File: config.mk
export PLATFORM = ihp-sg13g2
export DESIGN_NAME = cordic_apb_regs
export DESIGN_NICKNAME = d
export VERILOG_FILES = /design/src/rtl/cordic_pkg.sv /design/src/rtl/cordic_invtan_bank.sv /design/src/rtl/cordic_apb_regs.sv
export SDC_FILE = /design/constraint.sdc
export NUM_CORES = 2
export LEC_CHECK = 0
export BUFFER_PORTS_ARGS = -buffer_cell sg13g2_buf_2
export CAP_MARGIN = 20
export CORE_MARGIN = 25
export CORE_UTILIZATION = 35
export CTS_BUF_LIST = sg13g2_buf_16
export DETAILED_ROUTE_END_ITERATION = 7
export PLACE_DENSITY = 0.58
export SLEW_MARGIN = 5
export SYNTH_ARGS = -nofsm -noshare
export SYNTH_HDL_FRONTEND = slang
export SYNTH_SLANG_ARGS = --single-unit
File: constraint.sdc
create_clock -name clk -period 1.65 [get_ports clk]
set_input_delay 0.165 -clock clk [delete_from_list [all_inputs] [get_ports clk]]
set_output_delay 0.165 -clock clk [all_outputs]
set_load 0.02 [all_outputs]
File: src/rtl/cordic_pkg.sv
// Shared constants, register map and sequencer states for the CORDIC
// APB register front end.
package cordic_pkg;

    localparam int N          = 32;
    localparam int NUM_INVTAN = 32;

    localparam int unsigned CTRL_OFF    = 'h000;
    localparam int unsigned STATUS_OFF  = 'h004;
    localparam int unsigned X_IN_OFF    = 'h008;
    localparam int unsigned Y_IN_OFF    = 'h00C;
    localparam int unsigned Z_IN_OFF    = 'h010;
    localparam int unsigned FRAC_OFF    = 'h014;
    localparam int unsigned SCALE_OFF   = 'h018;
    localparam int unsigned ONE_OFF     = 'h01C;
    localparam int unsigned X_OUT_OFF   = 'h020;
    localparam int unsigned Y_OUT_OFF   = 'h024;
    localparam int unsigned Z_OUT_OFF   = 'h028;
    localparam int unsigned INVTAN_BASE = 'h080;

    localparam int CTRL_START  = 0;
    localparam int CTRL_MODE   = 1;
    localparam int CTRL_IRQ_EN = 2;

    localparam int ST_BUSY = 0;
    localparam int ST_DONE = 1;
    localparam int ST_ERR  = 2;

    typedef enum logic [1:0] {
        IDLE,
        START,
        RUN
    } state_t;

endpackage

File: src/rtl/cordic_invtan_bank.sv
// Arctangent table: 32 words written/read by index, frozen while the
// core is iterating, exposed to the core as one flat bus.
module cordic_invtan_bank
    import cordic_pkg::*;
(
    input  logic                      clk,
    input  logic                      rst_n,
    input  logic                      we,
    input  logic                      busy,
    input  logic [4:0]                idx,
    input  logic [N-1:0]              wdata,
    output logic [N-1:0]              rdata,
    output logic [NUM_INVTAN*N-1:0]   invtan
);

    logic [N-1:0] tab [NUM_INVTAN];

    always_ff @(posedge clk) begin
        if (!rst_n) begin
            for (int i = 0; i < NUM_INVTAN; i++) begin
                tab[i] <= '0;
            end
        end else if (we && !busy) begin
            tab[idx] <= wdata;
        end
    end

    assign rdata = tab[idx];

    always_comb begin
        invtan = '0;
        for (int i = 0; i < NUM_INVTAN; i++) begin
            invtan[i*N +: N] = tab[i];
        end
    end

endmodule

File: src/rtl/cordic_apb_regs.sv
// APB3 register bank and run sequencer feeding the iterative CORDIC core:
// operands, constants, start pulse, result capture, watchdog and irq.
module cordic_apb_regs
    import cordic_pkg::*;
#(
    parameter int ADDR_W      = 12,
    parameter int TIMEOUT_CYC = 64
) (
    input  logic                    clk,
    input  logic                    rst_n,
    input  logic                    psel,
    input  logic                    penable,
    input  logic                    pwrite,
    input  logic [ADDR_W-1:0]       paddr,
    input  logic [31:0]             pwdata,
    output logic [31:0]             prdata,
    output logic                    pready,
    output logic                    pslverr,
    output logic [31:0]             core_x,
    output logic [31:0]             core_y,
    output logic [31:0]             core_z,
    output logic                    core_mode,
    output logic                    core_start,
    output logic [4:0]              core_xyfracbase,
    output logic [4:0]              core_phasefracbase,
    output logic [31:0]             core_scale_factor,
    output logic [31:0]             core_xybaseone,
    output logic [NUM_INVTAN*N-1:0] core_invtan,
    input  logic [31:0]             core_x_n,
    input  logic [31:0]             core_y_n,
    input  logic [31:0]             core_z_n,
    input  logic                    core_done,
    output logic                    irq
);

    localparam int WD_W = $clog2(TIMEOUT_CYC + 1);
    localparam logic [WD_W-1:0] WD_LAST = WD_W'(TIMEOUT_CYC - 1);

    state_t state, state_d;
    logic [WD_W-1:0] wd;
    logic mode, irq_en, done, err;
    logic done_d, err_d, irq_en_d;
    logic [31:0] x_in, y_in, z_in, scale, xy_one;
    logic [31:0] x_out, y_out, z_out;
    logic [4:0] xy_fb, ph_fb;
    logic [31:0] inv_rdata;

    logic acc, wr, busy;
    logic hit_ctrl, hit_status, hit_x, hit_y, hit_z, hit_frac;
    logic hit_scale, hit_one, hit_xo, hit_yo, hit_zo, hit_inv;
    logic cfg_hit, ro_hit, mapped, mode_clash;
    logic start_req, capture, timeout;

    assign acc  = psel && penable;
    assign wr   = acc && pwrite;
    assign busy = (state != IDLE);

    assign hit_ctrl   = (paddr == ADDR_W'(CTRL_OFF));
    assign hit_status = (paddr == ADDR_W'(STATUS_OFF));
    assign hit_x      = (paddr == ADDR_W'(X_IN_OFF));
    assign hit_y      = (paddr == ADDR_W'(Y_IN_OFF));
    assign hit_z      = (paddr == ADDR_W'(Z_IN_OFF));
    assign hit_frac   = (paddr == ADDR_W'(FRAC_OFF));
    assign hit_scale  = (paddr == ADDR_W'(SCALE_OFF));
    assign hit_one    = (paddr == ADDR_W'(ONE_OFF));
    assign hit_xo     = (paddr == ADDR_W'(X_OUT_OFF));
    assign hit_yo     = (paddr == ADDR_W'(Y_OUT_OFF));
    assign hit_zo     = (paddr == ADDR_W'(Z_OUT_OFF));
    assign hit_inv    = (paddr[ADDR_W-1:7] == (ADDR_W-7)'(INVTAN_BASE >> 7))
                     && (paddr[1:0] == 2'b00);

    assign cfg_hit = hit_x || hit_y || hit_z || hit_frac
                  || hit_scale || hit_one || hit_inv;
    assign ro_hit  = hit_xo || hit_yo || hit_zo;
    assign mapped  = hit_ctrl || hit_status || cfg_hit || ro_hit;

    // Rewriting MODE with its current value is harmless, so only a change errors.
    assign mode_clash = hit_ctrl && (pwdata[CTRL_MODE] != mode);

    assign pready  = 1'b1;
    assign pslverr = acc && (!mapped || (pwrite && (ro_hit
                  || (busy && (cfg_hit || mode_clash)))));

    assign start_req = wr && hit_ctrl && pwdata[CTRL_START];
    assign capture   = (state == RUN) && core_done;
    assign timeout   = (state == RUN) && !core_done && (wd == WD_LAST);

    always_ff @(posedge clk) begin
        if (!rst_n) begin
            state <= IDLE;
        end else begin
            state <= state_d;
        end
    end

    always_comb begin
        state_d = state;
        unique case (state)
            IDLE:    if (start_req) state_d = START;
            START:   state_d = RUN;
            RUN:     if (capture || timeout) state_d = IDLE;
            default: state_d = IDLE;
        endcase
    end

    always_comb begin
        core_start = (state == START);
    end

    always_comb begin
        done_d   = done;
        err_d    = err;
        irq_en_d = irq_en;
        if (wr && hit_status && pwdata[ST_DONE]) done_d = 1'b0;
        if (wr && hit_status && pwdata[ST_ERR])  err_d  = 1'b0;
        if (capture) done_d = 1'b1;
        if (timeout || (start_req && busy)) err_d = 1'b1;
        if (wr && hit_ctrl) irq_en_d = pwdata[CTRL_IRQ_EN];
    end

    always_ff @(posedge clk) begin
        if (!rst_n) begin
            mode   <= 1'b0;
            irq_en <= 1'b0;
            done   <= 1'b0;
            err    <= 1'b0;
            irq    <= 1'b0;
            x_in   <= '0;
            y_in   <= '0;
            z_in   <= '0;
            xy_fb  <= '0;
            ph_fb  <= '0;
            scale  <= '0;
            xy_one <= '0;
            x_out  <= '0;
            y_out  <= '0;
            z_out  <= '0;
            wd     <= '0;
        end else begin
            if (wr && hit_ctrl && !busy) mode <= pwdata[CTRL_MODE];
            irq_en <= irq_en_d;
            done   <= done_d;
            err    <= err_d;
            irq    <= (done_d || err_d) && irq_en_d;
            if (wr && cfg_hit && !busy) begin
                unique case (1'b1)
                    hit_x:     x_in   <= pwdata;
                    hit_y:     y_in   <= pwdata;
                    hit_z:     z_in   <= pwdata;
                    hit_scale: scale  <= pwdata;
                    hit_one:   xy_one <= pwdata;
                    hit_frac: begin
                        xy_fb <= pwdata[4:0];
                        ph_fb <= pwdata[12:8];
                    end
                    default: ;
                endcase
            end
            if (capture) begin
                x_out <= core_x_n;
                y_out <= core_y_n;
                z_out <= core_z_n;
            end
            if (state == START) begin
                wd <= '0;
            end else if (state == RUN) begin
                wd <= wd + 1'b1;
            end
        end
    end

    cordic_invtan_bank u_invtan (
        .clk    (clk),
        .rst_n  (rst_n),
        .we     (wr && hit_inv),
        .busy   (busy),
        .idx    (paddr[6:2]),
        .wdata  (pwdata),
        .rdata  (inv_rdata),
        .invtan (core_invtan)
    );

    always_comb begin
        prdata = '0;
        if (acc && !pwrite) begin
            unique case (1'b1)
                hit_ctrl: begin
                    prdata[CTRL_MODE]   = mode;
                    prdata[CTRL_IRQ_EN] = irq_en;
                end
                hit_status: begin
                    prdata[ST_BUSY] = busy;
                    prdata[ST_DONE] = done;
                    prdata[ST_ERR]  = err;
                end
                hit_x:     prdata = x_in;
                hit_y:     prdata = y_in;
                hit_z:     prdata = z_in;
                hit_frac:  prdata = {19'b0, ph_fb, 3'b0, xy_fb};
                hit_scale: prdata = scale;
                hit_one:   prdata = xy_one;
                hit_xo:    prdata = x_out;
                hit_yo:    prdata = y_out;
                hit_zo:    prdata = z_out;
                hit_inv:   prdata = inv_rdata;
                default:   prdata = '0;
            endcase
        end
    end

    assign core_x             = x_in;
    assign core_y             = y_in;
    assign core_z             = z_in;
    assign core_mode          = mode;
    assign core_xyfracbase    = xy_fb;
    assign core_phasefracbase = ph_fb;
    assign core_scale_factor  = scale;
    assign core_xybaseone     = xy_one;

endmodule
== Word-level counts from Yosys, hierarchy flattened ==
Memory sizes are Yosys's and may differ from the RTL's.
Index checks and enable logic that the tools add are counted.

* Input bits: 146
* Register bits after elaboration: 280
* Word-level logic and storage cells: 113
* RAM bits: 1024
* Memories: 1
* Output and inout bits: 1231

* Eq/ne operators: 17
* Bitwise gates (word level): 1
* Add/subtract/negate cells: 1
* Reductions and logical operators: 57
* Multiplexer cells: 19

{| class="wikitable"
|+ Memories
! memory !! depth !! width !! read ports !! clocked after Yosys merged registers in !! write ports !! RTL line !! text
|-
| u_invtan.tab || 32 || 32 || 33 || 0 || 32 || cordic_invtan_bank.sv:16 || <nowiki>logic [N-1:0] tab [NUM_INVTAN];</nowiki>
|}

{| class="wikitable"
|+ Operators with widths
! cell !! count
|-
| $pmux 29 s10 || 1
|-
| $mux 32 || 2
|-
| $eq 12x5->1 const B || 4
|-
| $eq 12x6->1 const B || 3
|-
| $reduce_or 32->1 || 1
|-
| $eq 12x4->1 const B || 2
|-
| $pmux 2 s12 || 1
|-
| $logic_and 1x1->1 || 23
|-
| $logic_or 1x1->1 || 17
|-
| $reduce_and 2->1 || 7
|-
| $eq 12x3->1 const B || 1
|-
| $logic_not 12->1 || 1
|-
| $pmux 1 s11 || 1
|-
| $mux 1 || 10
|-
| $add 7x1->7 const B || 1
|-
| $eq 7x6->1 const B || 1
|-
| $pmux 2 s3 || 1
|-
| $eq 5x1->1 const B || 1
|-
| $mux 5 || 1
|-
| $logic_not 1->1 || 4
|-
| $logic_not 2->1 || 2
|-
| $mux 2 || 2
|-
| $ne 2x2->1 const B || 2
|-
| $eq 2x1->1 const B || 1
|-
| other kinds (5) || 5
|}

== Longest topological paths before layout ==
* Depth after elaboration: 13
* Depth in mapped cells: 11
* Gate-level depth less buffers: 6

== Cells and area by module ==
Synthesis repeated with hierarchy kept, for this count alone.

* Cell total of the unflattened synthesis: 7007
* Area total of the unflattened synthesis: 130300.0 µm²

{| class="wikitable"
|+ By module, submodules not included
! module !! cells each !! sequential area each (µm²) !! area each (µm²) !! times used
|-
| cordic_invtan_bank || 5578 || 50164.5 || 103014.4 || 1
|-
| cordic_apb_regs || 1429 || 13716.9 || 27285.6 || 1
|}

== Worst setup path after synthesis ==
OpenSTA, ideal clock, no wires.

* Path kind: in2out
* Start: input port paddr[3]
* End: output port prdata[31]
* Stages on the path: 8
* Slack: 131 ps
* Arrival: 1354 ps
* Required time: 1485 ps
* Buffers on the path: 4
* Path through: buf_8 buf_4 buf_4 buf_2 mux4_1 mux4_1 a221oi_1 o21ai_1

* Longest elaborated chain between the ends: 3
* Elaborated cells on any way between the ends: 12
* Classes of those cells: eq/ne: 9; mux: 2; memory: 1

{| class="wikitable"
|+ RTL lines
! what !! RTL line !! text
|-
| from (decl) || cordic_apb_regs.sv:14 || <nowiki>input logic [ADDR_W-1:0] paddr,</nowiki>
|-
| $mem_v2 32x32 (tied with other cells) || n/a ||
|-
| $pmux 29 s10 * || cordic_apb_regs.sv:186 || <nowiki>unique case (1'b1)</nowiki>
|-
| $mux 32 * || cordic_apb_regs.sv:185 || <nowiki>if (acc && !pwrite) begin</nowiki>
|-
| to (decl) || cordic_apb_regs.sv:16 || <nowiki>output logic [31:0] prdata,</nowiki>
|}

Mark *: on every way between the ends. The rest lies on a longest branch, timed or not.

== Worst setup path in the final report ==
* Start: input port paddr[0]
* End: output port prdata[0]

* Longest elaborated chain between the ends: 4
* Elaborated cells on any way between the ends: 14
* Classes of those cells: eq/ne: 10; mux: 2; reduce/logical: 2

{| class="wikitable"
|+ RTL lines
! what !! RTL line
|-
| branches (longest 2 deep; another with $eq 12x6->1) || n/a
|-
| $pmux 1 s11 * || cordic_apb_regs.sv:186
|-
| $mux 32 * || cordic_apb_regs.sv:185
|}

Every way passes the cells marked *.

==> impl_metrics.ini <==
[status]
status = finished with violations
violations = max-fanout violations, negative setup slack

[worst_setup_path]
reg2reg_slack_ns = -0.15
cpLargestDelayFamily = simple AND/OR/NAND/NOR gates
cp_data_required_time_ns = 1.48
crit_fanout = 8
r2r-end = u_invtan.tab[16][16]$_SDFFCE_PN0P_
cpMostUsedCell = buf_4
worstSetupStartpoint = paddr[0]
path_depth = 12
reg2reg_depth = 13
cp_slowest_stage_delay_ns = 0.30
crit_path_cell_trace = buf_2 -> or4_1 -> nor2_1 -> nand3_1 -> buf_4 -> buf_16 -> nor3_1 -> buf_4 -> nand3_1 -> buf_4 -> o21ai_1 -> buf_2
cp-end-kind = output port
crit_type = in2out
cpMaxStageDelayCell = or4_1
critPathLaunchType = input port
r2r_start = state[1]$_SDFFE_PN0P_
path_buf_inv = 6
crit_arrival_ns = 2.27
endpoint = prdata[0]

[hold_path]
hold_depth = 3
hold_class = in2reg

[synthesis]
synth-seq-cells = 1304
synth_compound_area_share_pct = 10.0
synth_comb_area_leader = simple AND/OR/NAND/NOR gates
ys_types = 36
synth_commonest_cells = nand2_1, dfrbpq_1, o21ai_1
synthFlopType = dfrbpq_1
synth_top_area_share_pct = 51.0
synthCells = 6814
synth-seq-area-share_pct = 51.0
yosys.area_share.simple_pct = 18.2
yosysMostFrequentCell = nand2_1
yosysTopAreaCell = dfrbpq_1
synth_mux_area_share_pct = 12.5
synth_area_um2 = 125000
synth_xor_area_share_pct = 0.0463
ys_top_cells_by_area = dfrbpq_1, nand2_1, o21ai_1, mux4_1, mux2_1
avgSynthCellArea_um2 = 18.4
ys.warnings.count = 1

[pwr]
seqPwrFrac_pct = 56.0
internal_power_mw = 63.5
irDropWorstVdd_v = 0.0277
power_switching_mw = 12.9
switching_share_pct = 16.9
finalPower_mw = 76.5
pwr-share-comb_pct = 5.4
power_density_nw_per_um2 = 412
power_frac_clock_pct = 38.6
leakagePower_nw = 12200

[timing]
hold_violations = 0
finalWorstSetupSlack_ns = -0.788
min_period_ns = 2.44
setup_viol = 972
max_freq_mhz = 410
slew_violations = 0
worst_pin_slew_ns = 0.466
tns_ns = -70.51
drv_fanout = 3
relSlewSlack_pct = 81.4
fin_skew_ns = 0.0138
min_period_over_period_pct = 148
rsz0062_at_grt = yes

[routing]
top_layer = Metal5
post_drt_wl_per_cell_um = 47.9
vias_per_cell = 6.10
firstDrtPassIters = 7
dr.first_iter.drc_count = 6492
dr_wl_metal3_mm = 245
via_count = 68455
route.metal4.wl_mm = 35.1
post-route-drc-count = 0
antenna_left = 0
routed_wl_mm = 537
metal2_length_mm = 253

[cells_and_area]
final_layout_size_suffix_gt1_share_pct = 32.8
layoutNonFillerInstCount = 11228
final_nets = 11362
area_growth_pct = 47.9

[floorplan]
die_x_um = 648
die_y_um = 648
taps = 0
fp-row-count = 157
die_area_um2 = 420000
start_util_pct = 35.3
io-pin-count = 1377
coreArea_um2 = 355000

[clock_tree]
cts_sinks = 1304
insertion_delay_ns = 0.46
cts_buffers = 212
tritoncts = done
clk_pin_slew_ns = 0.03
clock_path_buffers = 4
h-tree-depth = 5
cts_root_buffer = buf_16

[global_route]
antenna_found_initial = 8
grt_pass1_vias = 65341
overflow = 0
grt_pass1_wl_mm = 694
grt_max_degree = 17
groute.usage.overall_pct = 15.6

[placement]
io_buffers = 1375
dp_hpwl_mm = 445
placedCellCount = 10624
place.gp.congestion = 0.672
pre_cts_slack_ns = -0.777

[flow_run]
max_cap_viol_count = 0
[worst min path at each step]
stage,endpoint,startpoint,slack (ns)
3_5_place_dp,u_invtan.tab[24][3]$_SDFFCE_PN0P_,u_invtan.tab[24][3]$_SDFFCE_PN0P_,0.30
6_report,core_y[10]$_SDFFE_PN0P_,pwdata[10],0.14
3_3_place_gp,u_invtan.tab[13][28]$_SDFFCE_PN0P_,u_invtan.tab[13][28]$_SDFFCE_PN0P_,0.29
2_1_floorplan,done$_SDFF_PN0_,done$_SDFF_PN0_,0.31
5_1_grt,core_y[10]$_SDFFE_PN0P_,pwdata[10],0.03
4_1_cts,core_z[15]$_SDFFE_PN0P_,pwdata[15],0.0007
[placed cells by master (no fill, tap or decap), types with 85 or more instances in the layout]
cell	synthesis	layout
o21ai_1	1183	1183
buf_4	58	127
and2_1	293	290
buf_2	143	1600
nand2_1	1908	1428
tiehi	1	1305
nand2_2	224	704
buf_16	24	510
dfrbpq_2	0	258
dlygate4sd3_1	0	122
dfrbpq_1	1304	1046
nor2_1	98	87
buf_1	304	1091
mux2_1	334	328
mux4_1	251	251
a22oi_1	85	85
buf_8	210	388
[worst register-to-register path: cells and delay by family (launching register included)]
kind,cells,stage delay (ns)
buffers and inverters,7,0.83
AND/OR/NAND/NOR,5,0.61
flip-flops,1,0.17
AO/OA/AOI/OAI,1,0.06
[metrics by stage]
step / utilization (%) / cell area [µm²] / hold slack [ns]
after CTS: 49.6 / 176000 / 0.000740
final: 52.3 / 185000 / 0.143
after global placement: 45.1 / 160000 / 0.292
after detailed placement: 45.1 / 160000 / 0.298
after floorplan: - / 135000 / 0.308
after global routing: 52.3 / 185000 / 0.0283
[timing repair]
action,4_1_cts,5_1_grt
hold buffers,122,0
gates cloned,0,0
endpoints found under the hold margin,181,0
setup endpoints to repair,608,1129
setup buffers,138,146
pin swaps,110,124
resized for setup,492,999
[layout make-up]
| type | instances | area (µm²) |
|---|---|---|
| sequential | 1304 | 64300 |
| tie | 1305 | 9470 |
| timing repair buffer | 3623 | 48800 |
| inverter | 11 | 61.7 |
| multi-input combinational | 4759 | 53000 |
| fill | 19319 | 169000 |
| clock buffer | 215 | 9750 |
| antenna | 11 | 59.9 |
[flip-flops by register name (all words and copies together), names as in the netlist, 2 cells and up]
name and cells:
core_x 32, wd 7, core_phasefracbase 5, core_xybaseone 32, z_out 32, core_xyfracbase 5, core_y 32, core_scale_factor 32
u_invtan.tab 1024, y_out 32, state 2, core_z 32, x_out 32
[logic make-up after synthesis]
| kind of cell | count (synthesis) |
|---|---|
| multiplexers | 585 |
| other | 1 |
| AND/OR/NAND/NOR | 2824 |
| flip-flops | 1304 |
| AO/OA/AOI/OAI | 1346 |
| buffers and inverters | 750 |
| XOR/XNOR | 4 |
[per-layer routing]
layer	vias to the layer above	GRT usage, %
Metal3	3388	26.1
Metal5	-	0.304
Metal2	32913	35.7
Metal4	184	1.19
Metal1	31970	-
[power by group through the flow]
stage	Sequential [mW]	Combinational (mW)	Clock [mW]
after floorplan	43.2	1.95	0
after global placement	43.2	3.73	0
after detailed placement	43.2	3.74	0
after CTS	42.8	3.96	29.3
after global routing	42.8	4.37	30.5
final	42.9	4.13	29.5
Power figures use the tool's default switching activity.
